### config.mk
export PLATFORM = asap7
export DESIGN_NAME = instr_sequencer
export DESIGN_NICKNAME = d
export VERILOG_FILES = /design/src/rtl/instr_sequencer.sv
export SDC_FILE = /design/constraint.sdc
export NUM_CORES = 1
export LEC_CHECK = 0
export ABC_AREA = 0
export BUFFER_PORTS_ARGS = -buffer_cell BUFx2_ASAP7_75t_R
export CORE_MARGIN = 1.5
export CORE_UTILIZATION = 35
export CORNER = TC
export DETAILED_ROUTE_END_ITERATION = 10
export PLACE_DENSITY = 0.55
export SLEW_MARGIN = 20
export SYNTH_ARGS = -nofsm -noshare
export SYNTH_HDL_FRONTEND = slang
export SYNTH_SLANG_ARGS = --single-unit
### constraint.sdc
# times in ps, capacitances in fF
create_clock -name clk -period 760 [get_ports clk]
set_input_delay 114 -clock clk [delete_from_list [all_inputs] [get_ports clk]]
set_output_delay 114 -clock clk [all_outputs]
set_load 1 [all_outputs]
### src/rtl/instr_sequencer.sv
// Instruction fetch/sequencing stage: fetches opcodes and immediates, decodes them,
// and issues one registered executer control word per micro-step.
module instr_sequencer #(
  parameter logic [15:0] RESET_PC = 16'h0000
) (
  input  logic        clk,
  input  logic        nReset,
  input  logic        memReady,
  input  logic [7:0]  memData,
  output logic [15:0] pc,
  output logic        memRd,
  output logic [7:0]  dataIn,
  output logic [3:0]  ALUOpecode,
  output logic        ALU_M,
  output logic [1:0]  cySelector,
  output logic [1:0]  buffSel,
  output logic [2:0]  byteRegSelector,
  output logic [1:0]  wordRegSelector,
  output logic [1:0]  misc,
  output logic        writeBackEnable,
  output logic [2:0]  writeBackSel,
  output logic        flagLatchEn,
  output logic        stfr,
  output logic        halted
);

  typedef enum logic [2:0] {
    FETCH, OPER, ALU1, ALU2, ALU3, LDX, MOVX, HALT
  } state_t;

  state_t      r_state, w_nextState;
  logic [15:0] r_pc, w_nextPc;
  // Only op[5:0] is needed after decode; the class bits steer the state choice.
  logic [5:0]  r_op, w_nextOp;
  logic [7:0]  r_dataIn, w_nextDataIn;
  logic        w_accept;

  logic        r_memRd, w_memRd;
  logic [1:0]  r_buffSel, w_buffSel;
  logic [2:0]  r_byteRegSel, w_byteRegSel;
  logic [1:0]  r_misc, w_misc;
  logic [1:0]  r_cySel, w_cySel;
  logic        r_wbEn, w_wbEn;
  logic [2:0]  r_wbSel, w_wbSel;
  logic        r_flagEn, w_flagEn;
  logic        r_halted, w_halted;

  assign w_accept = r_memRd && memReady;

  always_ff @(posedge clk) begin
    if (!nReset) begin
      r_state      <= FETCH;
      r_pc         <= RESET_PC;
      r_op         <= '0;
      r_dataIn     <= '0;
      r_memRd      <= 1'b0;
      r_buffSel    <= '0;
      r_byteRegSel <= '0;
      r_misc       <= '0;
      r_cySel      <= '0;
      r_wbEn       <= 1'b0;
      r_wbSel      <= '0;
      r_flagEn     <= 1'b0;
      r_halted     <= 1'b0;
    end else begin
      r_state      <= w_nextState;
      r_pc         <= w_nextPc;
      r_op         <= w_nextOp;
      r_dataIn     <= w_nextDataIn;
      r_memRd      <= w_memRd;
      r_buffSel    <= w_buffSel;
      r_byteRegSel <= w_byteRegSel;
      r_misc       <= w_misc;
      r_cySel      <= w_cySel;
      r_wbEn       <= w_wbEn;
      r_wbSel      <= w_wbSel;
      r_flagEn     <= w_flagEn;
      r_halted     <= w_halted;
    end
  end

  // The control word is computed for the state being entered so it is registered alongside it.
  always_comb begin
    w_nextState  = r_state;
    w_nextPc     = r_pc;
    w_nextOp     = r_op;
    w_nextDataIn = r_dataIn;
    w_memRd      = 1'b0;
    w_buffSel    = 2'b00;
    w_byteRegSel = 3'b000;
    w_misc       = 2'b00;
    w_cySel      = 2'b00;
    w_wbEn       = 1'b0;
    w_wbSel      = 3'b000;
    w_flagEn     = 1'b0;
    w_halted     = 1'b0;

    case (r_state)
      FETCH: begin
        if (w_accept) begin
          w_nextOp = memData[5:0];
          w_nextPc = r_pc + 16'h0001;
          case (memData[7:6])
            2'b00:   w_nextState = ALU1;
            2'b01:   w_nextState = OPER;
            2'b10:   w_nextState = MOVX;
            default: w_nextState = (memData == 8'hFF) ? HALT : FETCH;
          endcase
        end
      end
      OPER: begin
        if (w_accept) begin
          w_nextDataIn = memData;
          w_nextPc     = r_pc + 16'h0001;
          w_nextState  = LDX;
        end
      end
      ALU1:    w_nextState = ALU2;
      ALU2:    w_nextState = ALU3;
      ALU3:    w_nextState = FETCH;
      LDX:     w_nextState = FETCH;
      MOVX:    w_nextState = FETCH;
      HALT:    w_nextState = HALT;
      default: w_nextState = FETCH;
    endcase

    case (w_nextState)
      FETCH, OPER: w_memRd = 1'b1;
      ALU1: begin
        w_byteRegSel = 3'b100;
        w_buffSel    = 2'b01;
        w_cySel      = w_nextOp[5] ? 2'b10 : 2'b00;
      end
      ALU2: begin
        w_byteRegSel = 3'b101;
        w_buffSel    = 2'b10;
        w_cySel      = w_nextOp[5] ? 2'b10 : 2'b00;
      end
      ALU3: begin
        w_misc   = w_nextOp[4] ? 2'b10 : 2'b01;
        w_wbEn   = 1'b1;
        w_wbSel  = 3'b000;
        w_flagEn = 1'b1;
        w_cySel  = w_nextOp[5] ? 2'b10 : 2'b00;
      end
      LDX: begin
        w_byteRegSel = 3'b010;
        w_wbEn       = 1'b1;
        w_wbSel      = w_nextOp[2:0];
      end
      MOVX: begin
        w_byteRegSel = {1'b1, w_nextOp[4:3]};
        w_wbEn       = 1'b1;
        w_wbSel      = w_nextOp[2:0];
      end
      HALT:    w_halted = 1'b1;
      default: w_memRd = 1'b0;
    endcase
  end

  assign pc              = r_pc;
  assign memRd           = r_memRd;
  assign dataIn          = r_dataIn;
  assign ALUOpecode      = r_op[3:0];
  assign ALU_M           = r_op[4];
  assign cySelector      = r_cySel;
  assign buffSel         = r_buffSel;
  assign byteRegSelector = r_byteRegSel;
  assign wordRegSelector = 2'b00;
  assign misc            = r_misc;
  assign writeBackEnable = r_wbEn;
  assign writeBackSel    = r_wbSel;
  assign flagLatchEn     = r_flagEn;
  assign stfr            = 1'b0;
  assign halted          = r_halted;

endmodule

==> impl_metrics.ini, run 1 <==
[status]
status = complete, no violations

[die]
core_um2 = 90.3
die_h_um = 12.6
io_pins = 59
start_util_pct = 35.8
die-area_um2 = 159
fp.dieW_um = 12.6
rows = 35

[drt]
vias = 2028
viasPerCell = 5.54
first_pass_iters = 3
wl_per_cell_um = 1.62
routed_wl_um = 593
first_iter_violations = 46
drtAntennaViolNets = 0
drc = 0

[timing]
setup_viol = 0
fin_skew_ps = 5.43
max_freq_mhz = 3200
finalHoldViolations = 0
relSlewSlack_pct = 49.1
min_period_ps = 312
fin_crit_sh_pct = 41.1
rsz0062_at_grt = no
maxSlewViolCount = 0
fin_hold_ws_ps = 67.4
tns_ps = 0
worst_pin_slew_ps = 163

[synth]
synth.distinct_cells = 36
yosys_warnings = 1
syn_area_per_cell_um2 = 0.127
netlist_area_um2 = 32.3
synth_seq_cells = 48
ys_seq_area_share_pct = 43.3
synthCells = 254

[global_route]
grt_pass1_wl_um = 975
grt_max_degree = 38
grt-ovfl-total = 0
grt.total_usage_pct = 4.67
grt_pass1_vias = 1969

[worst_hold_path]
hp-class = flip-flop to flip-flop
min-delay-start = r_op[4]
hold-path-endpoint = misc[0]
holdPathStages = 1

[worst_setup_path]
worstSetupPathType = flip-flop to output port
r2r_cells = 5
endpoint_kind = output port
path_max_fanout = 8
cp-start-kind = flip-flop
rr_startpoint = r_state[2]
r2r_setup_slack_ps = 455
startpoint = memRd
cp_data_arrival_time_ps = 198
required_ps = 646
r2r_end = writeBackSel[0]

[finish]
final_nets = 306
layout_commonest_cell = BUFx2
antenna_cells = 0
final_area_um2 = 37.4
syn_to_final_growth_pct = 15.8
final_cell_count_no_fill = 366
most-common-layout-cells = 59 x BUFx2, 50 x INVx1, 48 x DFFHQNx1, 22 x NAND2x1, 20 x AND2x2
drive_above_1_share_pct = 43.2

[clock_tree]
ctsHtreeMaxLevel = 2
clock_latency_ps = 58
postCtsSetupRepairBufs = 0
clock_path_buffers = 2
path_clk_slew_ps = 47
hold_buffers = 0
cts_tree = done
cts_buffers = 5
cts_resized = 0
cts_root_buffer = BUFx2
cts_sinks = 48

[pwr]
p_leak_nw = 35.3
finalPower_mw = 0.144
cellPowerDensity_nw_per_um2 = 3840
ir_drop_mv = 1.04

[flow_run]
cap_violations = 0

[placed_design]
dp.cells = 358
hpwl_um = 459
place_congestion = 0.538
numPortBuffers = 54
post_dp_cell_area_um2 = 36.4
worst max path at each step:
stage	depth (start not counted)	slack, ps	endpoint
after global routing	2	438	memRd
after floorplan	5	469	pc[10]
after detailed placement	6	414	writeBackSel[0]
final	2	448	memRd
after CTS	2	447	memRd
after global placement	6	417	writeBackSel[1]
per-layer routing:
| layer | GRT usage, % | part of all wire (%) | vias to the layer above | routed length (um) |
|---|---|---|---|---|
| M1 | - | - | 867 | - |
| M2 | 10.3 | 43 | 1025 | 253 |
| M3 | 8.64 | 44 | 105 | 261 |
| M4 | 2.19 | 8.6 | 31 | 51 |
| M5 | 1.79 | 4.4 | 0 | 26 |
| M6 | 0 | 0 | 0 | 0 |
| M7 | 0 | 0 | - | 0 |
power by group:
group          leakage (nW)  internal [mW]  total, mW  switching (mW)
clock                  1.29         0.0213     0.0476          0.0263
combinational          23.4        0.00775     0.0164         0.00865
sequential             10.6         0.0773     0.0795         0.00224
worst max-delay path: stages (launching register included):
cell      delay [ps]
DFFHQNx1          89
INVx2             25
BUFx2             26
registers in the layout, summed over array words and instances (netlist names), 2 cells and up:
register         cells
byteRegSelector      3
writeBackSel         3
dataIn               8
r_state              3
pc                  16
buffSel              2
r_op                 6
misc                 2
area by class of cell:
class	instances	area, um2
clock inverter	2	0.190
clock buffer	6	0.802
timing repair buffer	54	3.94
tap	70	2.04
tie	4	0.175
fill	492	52.9
inverter	51	2.25
sequential	48	14.0
multi-input combinational	131	14.0
stage by stage:
stage | setup WS [ps] | util, %
CTS | 447 | 41.4
finish | 448 | 41.4
global placement | 417 | 40.3
global route | 438 | 41.4
floorplan | 469 | -
detailed placement | 414 | 40.3
cells by family after synthesis:
kind of cell	Yosys count	share of synthesized area, %
AO/OA/AOI/OAI	33	12.0
XOR/XNOR	8	4.11
buffers and inverters	74	13.1
flip-flops	48	43.3
other	1	0.135
AND/OR/NAND/NOR	90	27.3
synth_stat cells, drive strengths merged:
cell type	count	share of area, %
NAND2	22	6.0
AOI221	1	0.63
OA211	16	5.8
OA21	6	1.9
OR4	5	1.6
AOI21	2	0.72
AO22	1	0.41
NOR2	5	1.5
OR5	3	1.1
OR2	7	1.9
XNOR2	8	4.1
TIELO	1	0.14
DFFHQN	48	43
AND5	3	1.1
AND3	9	2.6
NAND3	2	1.4
NOR3	2	0.99
BUF	23	6.2
INV	51	6.9
AO21	3	0.81
AO31	1	0.72
AND2	21	5.9
OAI21	3	1.1
AND4	3	0.95
OR3	8	2.3
(Power assumes the default switching activity.)
==> inputs of run 2 (changes only) <==
==> constraint.sdc (replaced) <==
# times in ps, capacitances in fF
create_clock -name clk -period 300 [get_ports clk]
set_input_delay 45 -clock clk [delete_from_list [all_inputs] [get_ports clk]]
set_output_delay 45 -clock clk [all_outputs]
set_load 1 [all_outputs]
==> run 2 against run 1 <==
Compared with the run above:
- non-clock buffer count rose by 6
- flip-flop and latch count did not move
- critical path depth rose by 3
- critical path type is now flip-flop to flip-flop
- critical endpoint is now cySelector[1]
- largest cell class unchanged
==> impl_metrics.ini, run 2 (synthesis gave the netlist of run 1 again) <==
[status]
status = complete, no violations

[global_route]
grt-ovfl-total = 0
grt_max_degree = 21
grt.total_usage_pct = 4.50
grt_pass1_vias = 1967
grt_pass1_wl_um = 939

[pwr]
p_leak_nw = 36.1
swShare_pct = 24.6
p_int_mw = 0.268
ir_drop_mv = 2.25
switching_power_mw = 0.0873
p_comb_share_pct = 12.3
seqPwrFrac_pct = 56.6
p_clk_share_pct = 31.1
cellPowerDensity_nw_per_um2 = 9380

[drt]
vias = 2058
m4_length_um = 55
m2_length_um = 251
wl_per_cell_um = 1.59
viasPerCell = 5.53
dr_wl_m3_um = 254
routed_wl_um = 590
first_iter_violations = 23
drtAntennaViolNets = 0
first_pass_iters = 2
drc = 0

[worst_setup_path]
worstSetupPathType = flip-flop to flip-flop
cp_data_arrival_time_ps = 311
rr_startpoint = r_state[0]
required_ps = 346
cp-start-kind = flip-flop
r2r_cells = 5
endpoint_kind = flip-flop
r2r_end = cySelector[1]
r2r_setup_slack_ps = 34
path_max_fanout = 9

[worst_hold_path]
min-delay-start = memData[2]
holdPathStages = 2
hold-path-endpoint = dataIn[2]
hp-class = input port to flip-flop

[finish]
syn_to_final_growth_pct = 17.1
nFillCells = 483
drive_above_1_share_pct = 44.4
most-common-layout-cells = 59 x BUFx2, 50 x INVx1, 48 x DFFHQNx1, 22 x NAND2x1, 20 x AND2x2
layout_commonest_cell = BUFx2
antenna_cells = 0
final_nets = 312
largest_reg_flops = 16

[timing]
tns_ps = 0
setup_viol = 0
maxSlewViolCount = 0
worst_pin_slew_ps = 71.5
fin_skew_ps = 5.17
min_period_ps = 266
finalHoldViolations = 0
fin_crit_sh_pct = 88.5
max_freq_mhz = 3770
relSlewSlack_pct = 77.7
rsz0062_at_grt = no
layout_setup_ws_ps = 34.4

[clock_tree]
cts_sinks = 48
cts_resized = 0
clock_path_buffers = 2
cts_tree = done
ctsHtreeMaxLevel = 2
postCtsSetupRepairBufs = 0
path_clk_slew_ps = 42
cts_root_buffer = BUFx2
hold_buffers = 0
clock_latency_ps = 56
cts_buffers = 5

[die]
io_pins = 59
fp.dieW_um = 12.6
core_um2 = 90.3
start_util_pct = 35.8
rows = 35
die-area_um2 = 159
die_h_um = 12.6

[flow_run]
cap_violations = 0

[placed_design]
place_congestion = 0.577
pre_cts_ws_ps = 35.1
hpwl_um = 466
numPortBuffers = 54
==> run 2: cell type report <==
type	count	area [um2]	share of cell area [%]
Multi-Input combinational cell	131	14.0	37.1
Sequential cell	48	14.0	37.0
Timing Repair Buffer	60	4.46	11.8
Inverter	51	2.25	5.93
Tap cell	70	2.04	5.39
Clock buffer	8	0.889	2.35
Tie cell	4	0.175	0.462
==> run 2: power groups by stage <==
stage	clock [mW]	combinational, mW	sequential (mW)
6_report	0.111	0.0437	0.201
5_1_grt	0.117	0.0466	0.201
4_1_cts	0.113	0.0442	0.201
3_5_place_dp	0	0.0440	0.210
3_3_place_gp	0	0.0440	0.210
2_1_floorplan	0	0.0400	0.207
==> run 2: per-layer routing <==
layer / part of all wire [%] / global-route usage (%) / up-vias
M7: 0 / 0 / -
M6: 0 / 0 / 0
M5: 4.9 / 1.84 / 0
M4: 9.3 / 2.06 / 38
M3: 43 / 8.13 / 117
M2: 43 / 10.1 / 1025
M1: - / - / 878
==> run 2: through the flow <==
step           hold slack, ps  utilization (%)  std cells  total power [mW]  instance area [um2]
2_1_floorplan            62.0                -        257             0.247                 32.4
3_3_place_gp             70.2             40.9        364             0.254                 36.9
3_5_place_dp             68.2             40.9        364             0.254                 36.9
4_1_cts                  15.8             41.9        372             0.358                 37.8
5_1_grt                  13.7             41.9        372             0.365                 37.8
6_report                 17.0             41.9        372             0.355                 37.8
==> run 2: critical path, cell delays in order (launching register included) <==
cell	delay (ps)
DFFHQNx1	87
INVx1	29
OR4x1	40
OA211x2	52
NOR3x1	21
OA21x2	25
==> run 2: worst max-delay path by stage <==
| stage | from | to | cells after the start |
|---|---|---|---|
| after floorplan | pc[7] | pc[14] | 5 |
| after global placement | memReady | pc[10] | 6 |
| after detailed placement | pc[9] | pc[14] | 5 |
| after CTS | r_state[0] | cySelector[1] | 5 |
| after global routing | r_state[0] | cySelector[1] | 5 |
| final | r_state[0] | cySelector[1] | 5 |
==> inputs of run 3 (changes only) <==
--- a/config.mk
+++ b/config.mk
@@ -8,10 +8,10 @@
 export ABC_AREA = 0
 export BUFFER_PORTS_ARGS = -buffer_cell BUFx2_ASAP7_75t_R
 export CORE_MARGIN = 1.5
-export CORE_UTILIZATION = 35
+export CORE_UTILIZATION = 41
 export CORNER = TC
 export DETAILED_ROUTE_END_ITERATION = 10
-export PLACE_DENSITY = 0.55
+export PLACE_DENSITY = 0.63
 export SLEW_MARGIN = 20
 export SYNTH_ARGS = -nofsm -noshare
 export SYNTH_HDL_FRONTEND = slang
==> run 3 against run 2 <==
Compared with the run above:
- non-clock buffer count rose by 1
- clock skew fell by 0.085 ps
- routed wire length down 2.0%
- hold slack gained 1.9 ps
- clock-buffer cell count unchanged
- cell area decreased by 0.92%
- first-iteration DRC count is 130% higher
- core utilization is 7.1 points higher
- sequential share of layout area increased by 0.35 points
- worst setup slack lost 5.3 ps
- flip-flop and latch count stayed put
- clock power is 22% lower
- critical path type unchanged
- critical endpoint is now pc[14]
- largest power group unchanged
==> impl_metrics.ini, run 3 (synthesis gave the netlist of run 1 again) <==
[status]
status = complete, no violations

[timing]
rsz0062_at_grt = no
min_period_ps = 271
tns_ps = 0
worst_pin_slew_ps = 71.6
setup_viol = 0
fin_crit_sh_pct = 90.3
finalHoldViolations = 0
max_freq_mhz = 3690
maxSlewViolCount = 0
fin_hold_ws_ps = 18.9
relSlewSlack_pct = 77.6
fin_skew_ps = 5.08

[finish]
largest_reg_flops = 16
syn_to_final_growth_pct = 16.0
final_area_um2 = 37.5
final_nets = 313
most-common-layout-cells = 61 x BUFx2, 50 x INVx1, 48 x DFFHQNx1, 22 x NAND2x1, 20 x AND2x2
nFillCells = 411
drive_above_1_share_pct = 44.6
layout_commonest_cell = BUFx2
antenna_cells = 0

[die]
fp.dieW_um = 11.9
die-area_um2 = 141
start_util_pct = 42.2
core_um2 = 76.5
io_pins = 59
rows = 32
die_h_um = 11.9

[drt]
first_pass_iters = 4
m4_length_um = 52
routed_wl_um = 578
drc = 0
vias = 2094
dr_wl_m3_um = 239
drtAntennaViolNets = 0
wl_per_cell_um = 1.57
first_iter_violations = 53
viasPerCell = 5.71
m2_length_um = 255

[worst_setup_path]
r2r_cells = 5
path_max_fanout = 5
r2r_setup_slack_ps = 29
path_delay_family = simple AND/OR/NAND/NOR gates
path_buf_inv = 0
cp-endpoint = pc[14]
cp-start-kind = flip-flop
cp_slowest_stage_delay_ps = 68
r2r_end = pc[14]
required_ps = 344
crit_cells = 5
crit_slowest_cell = DFFHQNx1
worstSetupPathType = flip-flop to flip-flop
cp_data_arrival_time_ps = 315
endpoint_kind = flip-flop
rr_startpoint = pc[9]
startpoint = pc[9]
cp_cell_sequence = OR3x1, OR5x1, OR3x2, OAI21x1, AND3x2

[clock_tree]
cts_sinks = 48
cts_resized = 0
postCtsSetupRepairBufs = 0
path_clk_slew_ps = 41
cts_root_buffer = BUFx2
clock_latency_ps = 55
hold_buffers = 0
cts_buffers = 5
clock_path_buffers = 2
ctsHtreeMaxLevel = 2
cts_tree = done

[global_route]
grt_pass1_vias = 1961
grt_max_degree = 21
grt-ovfl-total = 0
grt.total_usage_pct = 5.10
grt_pass1_wl_um = 921

[placed_design]
post_dp_cell_area_um2 = 36.9
hpwl_um = 456
place_congestion = 0.571
numPortBuffers = 54

[pwr]
cellPowerDensity_nw_per_um2 = 8840
ir_drop_mv = 2.59
p_leak_nw = 35.8

[flow_run]
cap_violations = 0

[worst_hold_path]
hp-class = input port to flip-flop
==> run 3: worst min-delay path by stage <==
stage / start / endpoint / slack, ps / depth (start not counted)
finish: memData[1] / dataIn[1] / 19 / 2
detailed placement: r_op[4] / misc[0] / 67 / 1
global route: memData[1] / dataIn[1] / 14 / 2
CTS: memData[1] / dataIn[1] / 17 / 2
global placement: r_op[4] / misc[0] / 66 / 1
floorplan: r_op[4] / misc[0] / 62 / 1
==> run 3: final cells by class <==
| class | count | area, um2 | share of cell area [%] |
|---|---|---|---|
| tap | 64 | 1.87 | 4.98 |
| inverter | 51 | 2.25 | 5.99 |
| tie | 4 | 0.175 | 0.467 |
| multi-input combinational | 131 | 14.0 | 37.4 |
| timing repair buffer | 61 | 4.55 | 12.1 |
| sequential | 48 | 14.0 | 37.3 |
| clock buffer | 8 | 0.627 | 1.67 |
==> run 3: metrics by stage <==
| stage | util, % | worst slack, ps | std cells | total power [mW] |
|---|---|---|---|---|
| floorplan | - | 35.8 | 257 | 0.247 |
| global placement | 48.2 | 38.5 | 359 | 0.254 |
| detailed placement | 48.2 | 33.5 | 359 | 0.254 |
| CTS | 49.0 | 30.4 | 367 | 0.334 |
| global route | 49.0 | 22.5 | 367 | 0.342 |
| finish | 49.0 | 29.1 | 367 | 0.331 |
==> run 3: per-layer routing <==
metal	GRT usage, %	vias up	share of wire [%]
M7	0	-	0
M6	0	0	0
M5	1.85	0	5.4
M4	2.69	37	9.0
M3	8.91	116	41
M2	11.7	1061	44
M1	-	880	-
==> run 3: worst register-to-register path: cells and delay by family, from the launching register on <==
family	cells	stage delay, ps
and+or+nand+nor	4	174
AOI/OAI and AO/OA	1	17
DFF	1	68
==> run 3: power breakdown <==
group / switching [mW] / total [mW] / leakage, nW / internal, mW
sequential: 0.00467 / 0.201 / 10.6 / 0.196
combinational: 0.0232 / 0.0442 / 24.7 / 0.0210
clock: 0.0569 / 0.0865 / 0.614 / 0.0296
total: 0.0848 / 0.331 / 35.8 / 0.246
